==> config.mk <==
export PLATFORM = ihp-sg13g2
export DESIGN_NAME = exu_sequencer
export DESIGN_NICKNAME = d
export VERILOG_FILES = /design/src/rtl/exu_sequencer.sv
export SDC_FILE = /design/constraint.sdc
export NUM_CORES = 1
export LEC_CHECK = 0
export ABC_AREA = 1
export ABC_CLOCK_PERIOD_IN_PS = 1800
export BUFFER_PORTS_ARGS = -buffer_cell sg13g2_buf_1
export CORE_AREA = 30 30 374 206
export CTS_CLUSTER_DIAMETER = 80
export DETAILED_ROUTE_END_ITERATION = 8
export DIE_AREA = 0 0 404 236
export PLACE_DENSITY = 0.64
export SLEW_MARGIN = 20
export SYNTH_ARGS = -nofsm -noshare
export SYNTH_HDL_FRONTEND = slang
export SYNTH_SLANG_ARGS = --single-unit
==> constraint.sdc <==
create_clock -name clk -period 1.8 [get_ports clk]
set_input_delay 0.09 -clock clk [delete_from_list [all_inputs] [get_ports clk]]
set_output_delay 0.09 -clock clk [all_outputs]
set_load 0.02 [all_outputs]
==> src/rtl/exu_sequencer.sv <==
// Execution sequencer between IDU and WBU: routes ops to ALU or iterative MDU.
// Optional MDU watchdog enabled by defining EXU_SEQ_TIMEOUT_EN.
module exu_sequencer #(
    parameter int TIMEOUT_CYCLES = 64
) (
    input  logic        clk,
    input  logic        rst,
    input  logic        in_valid,
    output logic        in_ready,
    input  logic [63:0] in_pc,
    input  logic        in_is_mdu,
    input  logic        in_ebreak,
    input  logic        in_invalid,
    input  logic [63:0] alu_result,
    output logic        mdu_start,
    input  logic        mdu_done,
    input  logic [63:0] mdu_result,
    output logic        out_valid,
    input  logic        out_ready,
    output logic [63:0] out_pc,
    output logic [63:0] out_rd_data,
    output logic        halt,
    output logic        halt_abort,
    output logic [63:0] halt_pc,
    output logic [31:0] retire_cnt
);

    typedef enum logic [1:0] {
        IDLE,
        WAIT_MDU,
        OUT,
        HALT
    } state_e;

    state_e      state_q;
    logic        in_ready_q;
    logic        mdu_start_q;
    logic        out_valid_q;
    logic        halt_q;
    logic        halt_abort_q;
    logic [63:0] pc_q;
    logic [63:0] data_q;
    logic [63:0] halt_pc_q;
    logic [31:0] retire_cnt_q;

    logic accept;
    logic done_ok;

    assign accept  = in_ready_q & in_valid;
    // A done pulse coincident with our own start pulse belongs to no request.
    assign done_ok = mdu_done & ~mdu_start_q;

`ifdef EXU_SEQ_TIMEOUT_EN
    logic [15:0] tmo_q;
    logic        tmo_hit;
    assign tmo_hit = (tmo_q == 16'(TIMEOUT_CYCLES - 1));
`else
    logic unused_tmo;
    assign unused_tmo = (TIMEOUT_CYCLES != 0);
`endif

    always_ff @(posedge clk or negedge rst) begin
        if (!rst) begin
            state_q      <= IDLE;
            in_ready_q   <= 1'b0;
            mdu_start_q  <= 1'b0;
            out_valid_q  <= 1'b0;
            halt_q       <= 1'b0;
            halt_abort_q <= 1'b0;
            pc_q         <= 64'd0;
            data_q       <= 64'd0;
            halt_pc_q    <= 64'd0;
            retire_cnt_q <= 32'd0;
`ifdef EXU_SEQ_TIMEOUT_EN
            tmo_q        <= 16'd0;
`endif
        end else begin
            mdu_start_q <= 1'b0;
            unique case (state_q)
                IDLE: begin
                    in_ready_q <= 1'b1;
                    if (accept) begin
                        in_ready_q <= 1'b0;
                        pc_q       <= in_pc;
                        if (in_invalid) begin
                            state_q      <= HALT;
                            halt_q       <= 1'b1;
                            halt_abort_q <= 1'b1;
                            halt_pc_q    <= in_pc;
                        end else if (in_ebreak) begin
                            state_q      <= HALT;
                            halt_q       <= 1'b1;
                            halt_abort_q <= 1'b0;
                            halt_pc_q    <= in_pc;
                        end else if (in_is_mdu) begin
                            state_q     <= WAIT_MDU;
                            mdu_start_q <= 1'b1;
`ifdef EXU_SEQ_TIMEOUT_EN
                            tmo_q       <= 16'd0;
`endif
                        end else begin
                            state_q     <= OUT;
                            data_q      <= alu_result;
                            out_valid_q <= 1'b1;
                        end
                    end
                end
                WAIT_MDU: begin
                    if (done_ok) begin
                        state_q     <= OUT;
                        data_q      <= mdu_result;
                        out_valid_q <= 1'b1;
`ifdef EXU_SEQ_TIMEOUT_EN
                    end else if (tmo_hit) begin
                        state_q      <= HALT;
                        halt_q       <= 1'b1;
                        halt_abort_q <= 1'b1;
                        halt_pc_q    <= pc_q;
                    end else begin
                        tmo_q <= tmo_q + 16'd1;
`endif
                    end
                end
                OUT: begin
                    if (out_ready) begin
                        state_q      <= IDLE;
                        out_valid_q  <= 1'b0;
                        in_ready_q   <= 1'b1;
                        retire_cnt_q <= retire_cnt_q + 32'd1;
                    end
                end
                HALT: begin
                    state_q <= HALT;
                end
                default: begin
                    state_q <= IDLE;
                end
            endcase
        end
    end

    assign in_ready    = in_ready_q;
    assign mdu_start   = mdu_start_q;
    assign out_valid   = out_valid_q;
    assign out_pc      = pc_q;
    assign out_rd_data = data_q;
    assign halt        = halt_q;
    assign halt_abort  = halt_abort_q;
    assign halt_pc     = halt_pc_q;
    assign retire_cnt  = retire_cnt_q;

endmodule

Yosys cells after proc, flatten, opt, wreduce, memory -nomap -nowiden:

Cells that the tools add are included.

* input port bits: 200
* flip-flop bits (word level): 231

* $add $sub $neg: 1
* bitwise operators: 3
* reduce and logical (&&, ||, !) cells: 12
* multiplexer cells: 34
* equality and inequality tests: 9

Operators with widths (count)
* $mux W64: 7
* $pmux W64 S2: 1
* $add A32 B1 Y32 const B: 1
* $mux W1: 17
* $mux W2: 6
* $ne A2 B2 Y1 const B: 6
* $pmux W2 S4: 1
* $reduce_and A7 Y1: 1
* $reduce_and A2 Y1: 3
* $reduce_and A3 Y1: 2
* $reduce_and A6 Y1: 1
* $reduce_bool A2 Y1: 3
* $eq A2 B2 Y1 const B: 2
* $pmux W1 S3: 1
* $reduce_bool A3 Y1: 1
* $and A1 B1 Y1: 2
* $eq A2 B1 Y1 const B: 1
* $logic_not A2 Y1: 1
* $pmux W1 S2: 1
* $not A1 Y1: 1

Depth between registers and ports, before layout:

Gate-level depths: netlist of the first run.

* depth after elaboration: 5
* depth in mapped cells: 11
* gate-level depth less buffers: 10

Least setup slack after synthesis of the first run:

No wires, ideal clock.

* kind: register -> register
* start: register retire_cnt_q[1] (netlist: retire_cnt[1])
* end: register retire_cnt_q[26] (netlist: retire_cnt[26])
* data required time: 1.675 ns
* clock period less this slack: 1.656 ns
* path buffers: 0
* data arrival time: 1.531 ns
* path slack: 0.144 ns
* stages on the path, launching flop included: 9
* cell sequence: dfrbpq_1 nand3_1 nor2_2 nand4_1 nor3_2 nand4_1 nor3_2 nand4_1 xnor2_1

* word-level cells in the longest chain between the ends: 1

RTL lines
* from (decl): line 44 `logic [31:0] retire_cnt_q;`
* from (signal assigned): line 129 `retire_cnt_q <= retire_cnt_q + 32'd1;`
* $add A32 B1 Y32: line 129

Every way passes these cells.
A chain may end at the register's enable or synchronous reset.

Worst setup path in the final report of the first run:

* start: register state_q[0]
* end: register retire_cnt_q[29] (netlist: retire_cnt[29])

* word-level cells in the longest chain between the ends: 2

RTL lines
* from (decl): line 35 `state_e state_q;`
* from (signal assigned): line 64 `state_q <= IDLE;`
* from (signal assigned): line 86 `state_q <= HALT;`
* from (signal assigned): line 91 `state_q <= HALT;`
* $eq A2 B2 Y1: line 79 `unique case (state_q)`
* $reduce_and A2 Y1 (no source line)

Every way passes these cells.

==> impl_metrics.json, run 1 <==
{
  "worstPathRequired_ps": 1940,
  "swShare_pct": 28.7,
  "cpMaxStageDelayCell": "dfrbpq_1",
  "hp-class": "primary input to register",
  "path_buf_inv": 4,
  "grt_setup_unrepaired": "true",
  "syn-cell-area_mm2": 0.0176,
  "setup_viol": 0,
  "fin_worst_skew_ps": 4.60,
  "cts_buffer_depth": 3,
  "first_pass_iters": 4,
  "fillers": 3661,
  "gp_congestion": 0.582,
  "timing.rr.end": "retire_cnt[29]",
  "ir_worst_vdd_v": 0.0187,
  "cts.clk_slew.worst_paths_ps": 20,
  "finalHoldViolCount": 0,
  "num_tap_cells": 0,
  "antenna_found_initial": 0,
  "internal-power_mw": 15.1,
  "grt_max_degree": 9,
  "final_common_cell": "buf_1",
  "ctsResizeCount": 0,
  "cp.arrival_ps": 1870,
  "startpoint_type": "register",
  "mostFrequentLayoutCells": "buf_1 (570), dfrbpq_1 (231), o21ai_1 (195), nand2_1 (148), inv_1 (87)",
  "drt-total-wl_um": 50600,
  "r2r_cells": 13,
  "syn_area_per_cell_um2": 17.7,
  "dieArea_mm2": 0.0953,
  "fin_ws_ps": 60.9,
  "syn_inst": 997,
  "syn_nets": 1197,
  "drc": 0,
  "dpl.hpwl_um": 41600,
  "min_from": "in_invalid",
  "pin_count": 429,
  "synth_seq_cells": 231,
  "crit_fanout": 4,
  "drt_iter0_drc": 274,
  "rows": 46,
  "synth_cell_types": 21,
  "overflow": 0,
  "cp.depth": 13,
  "p_leak_nw": 2370,
  "path_cells": "inv_4 > nand3_1 > nor2_2 > nand4_1 > buf_2 > nor3_2 > nand4_1 > buf_2 > buf_1 > nor4_2 > nand2_1 > nor2_1 > a21oi_1",
  "clock_latency_ps": 260,
  "drive_gt1_share_pct": 3.87,
  "crit_path_end_kind": "register",
  "io_buffers": 428,
  "finalCriticalPeriod_ps": 1740,
  "cts_num_sinks": 231,
  "cts_root_buffer": "buf_16",
  "crit-reg2reg-launch": "state_q[0]",
  "ys_warn_count": 1,
  "p_comb_share_pct": 26.6,
  "crit_type": "register to register",
  "p_per_area_mw_per_mm2": 868,
  "crit_family": "simple AND/OR/NAND/NOR gates",
  "die_w_um": 404,
  "grt_pass1_vias": 9464,
  "detail-route-antenna-nets": 0,
  "place_ws_ps": -22.1,
  "hold_slack_ps": 39.1,
  "crit_end": "retire_cnt[29]",
  "areaGrowthSynthToFinish_pct": 38.5,
  "clkPwrFrac_pct": 23.2,
  "power_frac_seq_pct": 50.2,
  "slew_viol_final": 0,
  "nets": 1827,
  "critPathLaunch": "state_q[0]",
  "fanout_violations": 0,
  "wl_per_cell_um": 31.0,
  "design.core.area_mm2": 0.0598,
  "fmax_ghz": 0.575,
  "maxCapViolCount": 0,
  "start_util_pct": 29.5,
  "p_sw_mw": 6.07,
  "grt_pass1_wl_um": 73100,
  "grt.total_usage_pct": 6.73,
  "status": "finished, final reports clean",
  "tightest_slew_ps": 332,
  "vias_per_cell": 5.40,
  "via_count": 8803,
  "crit_path_max_incr_delay_ps": 220,
  "ys_seq_area_share_pct": 64.3,
  "cts_buffers": 38,
  "period_share_pct": 96.6,
  "rrSetupSlack_ps": 60,
  "slew_headroom_pct": 86.8,
  "htree_num_levels": 3,
  "cts_tree": "built",
  "die_h_um": 236,
  "n_antenna_cell": 0
}
==> timing repair <==
item | 4_1_cts | 5_1_grt
hold buffers | 61 | 0
pin swaps | 0 | 5
hold endpoints to repair | 118 | 0
setup buffers | 2 | 8
setup endpoints to repair | 2 | 8
==> per-stage QoR <==
step	TNS (ps)	utilization, %	total power, mW	cells	area [µm²]
3_5_place_dp	-22.1	35.9	16.4	1516	21400
5_1_grt	-163	40.8	22.3	1629	24400
3_3_place_gp	0	35.9	16.2	1516	21400
4_1_cts	0	40.7	21.4	1621	24300
2_1_floorplan	0	-	13.8	997	17600
6_report	0	40.8	21.2	1629	24400
==> metal layers <==
layer,vias up,wire length (µm),global-route usage [%]
Metal2,4057,28700,16.9
Metal4,0,349,0
Metal5,-,0,0
Metal3,64,21500,10.7
Metal1,4682,-,-
==> area by class of cell <==
type	count	area, µm²	area share [%]
inverter	87	479	1.96
timing repair buffer	648	5340	21.9
multi-input combinational	621	5390	22.1
sequential	231	11300	46.4
clock inverter	1	5.44	0.0223
clock buffer	41	1860	7.63
==> power by group through the flow <==
| stage | registers [mW] | clock network, mW | logic, mW |
|---|---|---|---|
| floorplan | 11.8 | 0 | 1.99 |
| global route | 10.8 | 5.18 | 6.31 |
| detailed placement | 10.7 | 0 | 5.68 |
| CTS | 10.6 | 5.00 | 5.77 |
| finish | 10.6 | 4.90 | 5.63 |
| global placement | 10.6 | 0 | 5.61 |
==> state kept, by name, indices dropped and copies added, names as in the netlist <==
register / cells
out_rd_data: 64
halt_abort: 1
mdu_start: 1
halt_pc: 64
halt: 1
retire_cnt: 32
out_pc: 64
state_q: 2
out_valid: 1
in_ready: 1
==> cells in the mapped netlist <==
cell type  number  share of area, %
nor2_1         77               3.2
xnor2_1        11              0.91
nor2_2          1             0.062
nor4_2          1              0.12
nand3b_1        2              0.14
inv_1          86               2.7
nor3_1          4              0.21
dfrbpq_1      231                64
buf_1          58               2.4
nand4_1         8              0.49
nor2b_1         7              0.36
nand2b_1       65               3.3
o21ai_1       195                10
a21oi_1        83               4.3
nand2_1       148               6.1
nor4_1          1             0.062
inv_4           1             0.062
and2_1          1             0.052
nor3_2          2              0.19
xor2_1          9              0.74
nand3_1         6              0.31
==> worst min-delay path, stage by stage <==
cell	delay, ps
buf_1	50
inv_1	50
o21ai_1	70
==> kinds of logic after synthesis <==
logic type | count (synthesis) | share of synthesized area (%)
and+or+nand+nor | 323 | 14.6
AOI/OAI and AO/OA | 278 | 14.3
DFF | 231 | 64.3
buffers and inverters | 145 | 5.11
xor gates and xnor gates | 20 | 1.65
==> how the worst min path moves through the flow <==
stage / endpoint / slack [ps] / cells past startpoint
finish: halt_abort / 40 / 3
global route: out_pc[35] / 20 / 3
CTS: out_pc[45] / 3 / 3
detailed placement: out_pc[1] / 270 / 3
global placement: out_pc[12] / 270 / 3
floorplan: halt / 190 / 0
Note: power is estimated with default switching activity, not from simulation.
==> run 2: changes to the inputs <==
--- a/config.mk
+++ b/config.mk
@@ -8,11 +8,13 @@
 export ABC_AREA = 1
 export ABC_CLOCK_PERIOD_IN_PS = 1800
 export BUFFER_PORTS_ARGS = -buffer_cell sg13g2_buf_1
+export CELL_PAD_IN_SITES_DETAIL_PLACEMENT = 1
+export CELL_PAD_IN_SITES_GLOBAL_PLACEMENT = 2
 export CORE_AREA = 30 30 374 206
 export CTS_CLUSTER_DIAMETER = 80
 export DETAILED_ROUTE_END_ITERATION = 8
 export DIE_AREA = 0 0 404 236
-export PLACE_DENSITY = 0.64
+export PLACE_DENSITY = 0.9
 export SLEW_MARGIN = 20
 export SYNTH_ARGS = -nofsm -noshare
 export SYNTH_HDL_FRONTEND = slang
==> run 2 against run 1 <==
Maximum frequency increased by 4.3%. Wire length increased by 9.8%. Register-to-register slack improved by 70 ps. Global-route usage increased by 0.68 points. Clock power about the same. Total power increased by 0.93%. Non-clock buffer count decreased by 9. Clock-buffer cell count unchanged. Design area about the same. Critical path type unchanged. Largest power group unchanged.
==> impl_metrics.json, run 2 (same netlist as run 1, synthesis figures left out) <==
{
  "fin_tns_setup_ps": 0,
  "p_leak_nw": 2220,
  "overflow": 0,
  "crit_type": "register to register",
  "first_pass_iters": 4,
  "cts_buffers": 38,
  "dieArea_mm2": 0.0953,
  "startpoint_type": "register",
  "cpMostUsedCell": "nand4_1",
  "grt_pass1_vias": 9969,
  "grt.total_usage_pct": 7.41,
  "fillers": 4195,
  "grt_pass1_wl_um": 80000,
  "drive_gt1_share_pct": 4.44,
  "hold_slack_ps": 37.4,
  "crit_path_max_incr_delay_ps": 210,
  "wl_per_cell_um": 34.3,
  "num_tap_cells": 0,
  "crit_fanout": 4,
  "ir_worst_vdd_v": 0.0102,
  "hp-class": "primary input to register",
  "fmax_ghz": 0.600,
  "gp_congestion": 0.577,
  "cts_buffer_depth": 3,
  "die_w_um": 404,
  "slew_headroom_pct": 88.7,
  "wl_metal2_um": 32400,
  "htree_num_levels": 3,
  "die_h_um": 236,
  "final_area_mm2": 0.0244,
  "design.core.area_mm2": 0.0598,
  "finalHoldViolCount": 0,
  "nets": 1818,
  "pin_count": 429,
  "setup_viol": 0,
  "cts_num_sinks": 231,
  "n_antenna_cell": 0,
  "cp.arrival_ps": 1800,
  "place_ws_ps": -52.8,
  "routed-wl-metal3_um": 22700,
  "antenna_found_initial": 0,
  "clock_latency_ps": 260,
  "cts_root_buffer": "buf_16",
  "p_per_area_mw_per_mm2": 876,
  "slew_viol_final": 0,
  "final_common_cell": "buf_1",
  "period_share_pct": 92.6,
  "fin_worst_skew_ps": 6.38,
  "mostFrequentLayoutCells": "buf_1 (554), dfrbpq_1 (231), o21ai_1 (195), nand2_1 (148), inv_1 (87)",
  "postLayoutCoreUtil_pct": 40.8,
  "fin_ws_ps": 133,
  "io_buffers": 428,
  "drt-total-wl_um": 55500,
  "status": "finished, final reports clean",
  "final_cells": 1620,
  "total_power_mw": 21.4,
  "drc": 0,
  "via_count": 8874,
  "dpl_cell_area_mm2": 0.0215,
  "crit_path_end_kind": "register",
  "path_cells": "inv_4 > nand3_1 > nor2_2 > nand4_1 > nor3_2 > nand4_1 > buf_2 > nor3_2 > nand4_1 > xnor2_1",
  "tightest_slew_ps": 284,
  "rows": 46,
  "maxCapViolCount": 0,
  "cpMaxStageDelayCell": "dfrbpq_1",
  "detail-route-antenna-nets": 0,
  "cts_tree": "built",
  "vias_per_cell": 5.48,
  "finalCriticalPeriod_ps": 1670,
  "drt_iter0_drc": 296,
  "areaGrowthSynthToFinish_pct": 38.4,
  "dpl.hpwl_um": 46200,
  "route.metal4.wl_um": 376,
  "worstPathRequired_ps": 1930,
  "dp_cells": 1510,
  "start_util_pct": 29.5,
  "fanout_violations": 0,
  "grt_setup_unrepaired": "true",
  "grt_max_degree": 9,
  "cts.clk_slew.worst_paths_ps": 20
}
-- run 2: layout make-up --
type                       count  area (µm²)  area share (%)
inverter                      87         479            1.97
clock buffer                  41        1860            7.63
clock inverter                 1        5.44          0.0223
multi-input combinational    621        5390            22.1
timing repair buffer         639        5320            21.8
sequential                   231       11300            46.4
-- run 2: power by group --
| group | total, mW | switching, mW | internal, mW |
|---|---|---|---|
| Sequential | 10.6 | 0.708 | 9.93 |
| Combinational | 5.82 | 3.95 | 1.87 |
| Clock | 4.90 | 1.58 | 3.31 |
-- run 2: final timing paths --
kind / start / end / slack [ps] / cells past startpoint
worst max-delay path: state_q[0] / retire_cnt[26] / 130 / 10
worst min-delay path: in_valid / mdu_start / 40 / 3
worst max register to register: state_q[0] / retire_cnt[26] / 130 / 10
worst min register to register: out_rd_data[2] / out_rd_data[2] / 280 / 2
max in group asynchronous: rst / retire_cnt[15] / 850 / 5
min in group asynchronous: rst / out_rd_data[58] / 330 / 2
-- run 2: timing repair --
item | CTS | global route
hold buffers | 58 | 1
cloned | 0 | 0
endpoints found under the hold margin | 104 | 1
setup buffers | 2 | 7
pin swaps | 3 | 6
endpoints found under the setup margin | 3 | 9
resized for setup | 0 | 2
-- run 2: critical path: cells and delay by family (launching register included) --
family        cells  cell delay [ps]
buf+inv           2              170
simple gates      7             1030
flops             1              210
xor+xnor          1              130
-- run 2: per-layer routing --
layer	share of wire, %	vias to the layer above	track usage [%]
Metal5	0	-	0
Metal4	0.68	0	0
Metal3	41	50	11.3
Metal2	58	4155	19.2
Metal1	-	4669	-
==> run 3: changes to the inputs <==
--- a/config.mk
+++ b/config.mk
@@ -6,14 +6,15 @@
 export NUM_CORES = 1
 export LEC_CHECK = 0
 export ABC_AREA = 1
-export ABC_CLOCK_PERIOD_IN_PS = 1800
+export ABC_CLOCK_PERIOD_IN_PS = 1900
 export BUFFER_PORTS_ARGS = -buffer_cell sg13g2_buf_1
 export CELL_PAD_IN_SITES_DETAIL_PLACEMENT = 1
 export CELL_PAD_IN_SITES_GLOBAL_PLACEMENT = 2
-export CORE_AREA = 30 30 374 206
+export CORE_AREA = 35 35 379 211
+export CTS_BUF_LIST = sg13g2_buf_8
 export CTS_CLUSTER_DIAMETER = 80
 export DETAILED_ROUTE_END_ITERATION = 8
-export DIE_AREA = 0 0 404 236
+export DIE_AREA = 0 0 414 246
 export PLACE_DENSITY = 0.9
 export SLEW_MARGIN = 20
 export SYNTH_ARGS = -nofsm -noshare
==> constraint.sdc (replaced) <==
create_clock -name clk -period 1.9 [get_ports clk]
set_input_delay 0.095 -clock clk [delete_from_list [all_inputs] [get_ports clk]]
set_output_delay 0.095 -clock clk [all_outputs]
set_load 0.02 [all_outputs]
==> run 3 against run 2 <==
Total power shrank 13%. Clock skew rose by 3.4 ps. Die area rose by 6.8%. Design area fell by 5.3%. Largest cell class unchanged. Maximum frequency decreased by 0.29%. Via count increased by 4.0%.
==> impl_metrics.json, run 3 (same netlist as run 1, synthesis figures left out) <==
{
  "pin_count": 429,
  "p_per_area_mw_per_mm2": 803,
  "die_w_um": 414,
  "cts_num_sinks": 231,
  "period_share_pct": 88.0,
  "worstPathRequired_ps": 2060,
  "io_buffers": 428,
  "slew_viol_final": 0,
  "crit_type": "register to register",
  "total_power_mw": 18.5,
  "cts.clk_slew.worst_paths_ps": 30,
  "detail-route-antenna-nets": 0,
  "crit_path_end_kind": "register",
  "fin_worst_skew_ps": 9.74,
  "cts_root_buffer": "buf_8",
  "route.metal4.wl_um": 2000,
  "fin_tns_setup_ps": 0,
  "dpl_cell_area_mm2": 0.0213,
  "fillers": 4135,
  "hp-class": "primary input to register",
  "n_antenna_cell": 0,
  "cts_tree": "built",
  "fanout_violations": 0,
  "cp.arrival_ps": 1830,
  "die_h_um": 246,
  "top_layer": "Metal4",
  "first_pass_iters": 5,
  "htree_num_levels": 3,
  "grt_setup_unrepaired": "false",
  "slew_headroom_pct": 87.9,
  "ir_worst_vdd_v": 0.0115,
  "wl_per_cell_um": 37.8,
  "grt.total_usage_pct": 7.41,
  "min_from": "in_pc[2]",
  "areaGrowthSynthToFinish_pct": 31.1,
  "crit_fanout": 5,
  "final_area_mm2": 0.0231,
  "overflow": 0,
  "postLayoutCoreUtil_pct": 39.5,
  "clock_latency_ps": 280,
  "dieArea_mm2": 0.102,
  "tightest_slew_ps": 302,
  "design.core.area_mm2": 0.0585,
  "wl_metal2_um": 44000,
  "crit-reg2reg-launch": "retire_cnt[6]",
  "setup_viol": 0,
  "dpl.hpwl_um": 50600,
  "finalCriticalPeriod_ps": 1670,
  "drive_gt1_share_pct": 3.57,
  "dp_cells": 1504,
  "cts_buffers": 38,
  "p_leak_nw": 2190,
  "finalHoldViolCount": 0,
  "mostFrequentLayoutCells": "buf_1 (556), dfrbpq_1 (231), o21ai_1 (195), nand2_1 (148), inv_1 (87)",
  "drc": 0,
  "drt-total-wl_um": 60300,
  "grt_pass1_vias": 9410,
  "num_tap_cells": 0,
  "final_cells": 1596,
  "fmax_ghz": 0.598,
  "cts_buffer_depth": 3,
  "vias_per_cell": 5.78,
  "antenna_found_initial": 0,
  "status": "finished, final reports clean",
  "final_common_cell": "buf_1",
  "nets": 1794,
  "grt_pass1_wl_um": 83700,
  "startpoint_type": "register",
  "grt_max_degree": 9,
  "start_util_pct": 30.1,
  "rows": 45,
  "critPathLaunch": "retire_cnt[6]",
  "routed-wl-metal3_um": 14300,
  "drt_iter0_drc": 596,
  "via_count": 9227,
  "maxCapViolCount": 0,
  "gp_congestion": 0.459
}
run 3: cell count changes in the layout (fill, tap and decap cells not counted):
cell           delta
buf_1             +2
buf_16           -41
buf_2             -8
buf_4             -1
buf_8            +35
dlygate4sd3_1    -11
run 3: cell type report:
cell class | instances | area (µm²) | area share [%]
Clock buffer | 41 | 967 | 4.19
Multi-Input combinational cell | 621 | 5390 | 23.3
Inverter | 87 | 479 | 2.07
Timing Repair Buffer | 615 | 4930 | 21.4
Clock inverter | 1 | 5.44 | 0.0236
Sequential cell | 231 | 11300 | 49.0
run 3: where the power goes:
part	internal [mW]	switching (mW)
logic	1.71	3.98
clock network	1.59	1.23
registers	9.39	0.636
run 3: final timing paths:
path                                        to  slack, ps  cells after the start
worst max-delay path            retire_cnt[26]        230                      9
worst min-delay path                 out_pc[2]          5                      3
worst max register to register  retire_cnt[26]        230                      9
worst min register to register            halt        290                      1
max in group asynchronous          halt_pc[61]       1150                      4
min in group asynchronous        retire_cnt[2]        200                      2
run 3: worst max-delay path: stages (launching register included):
cell and delay, ps:
dfrbpq_1 220, nand2_1 80, nor2_1 150, nand4_1 260, nor3_2 120, nand4_1 130
buf_4 120, nor3_2 160, nand4_1 190, xnor2_1 120
run 3: repair_timing:
| action | CTS | global route |
|---|---|---|
| resized for setup | 0 | 0 |
| setup buffers | 0 | 2 |
| setup endpoints to repair | 0 | 7 |
| hold endpoints to repair | 68 | 5 |
| hold buffers | 44 | 4 |
run 3: per-stage QoR:
stage               worst slack (ps)  hold WS [ps]
floorplan                        244           192
global route                    34.4         0.206
CTS                             76.9         0.348
detailed placement               102           276
global placement                 166           273
finish                           228          5.32
run 3: layer usage:
layer | track usage [%] | up-vias
Metal5 | 0 | -
Metal2 | 24.6 | 4422
Metal3 | 6.55 | 176
Metal1 | - | 4629
Metal4 | 0.307 | 0
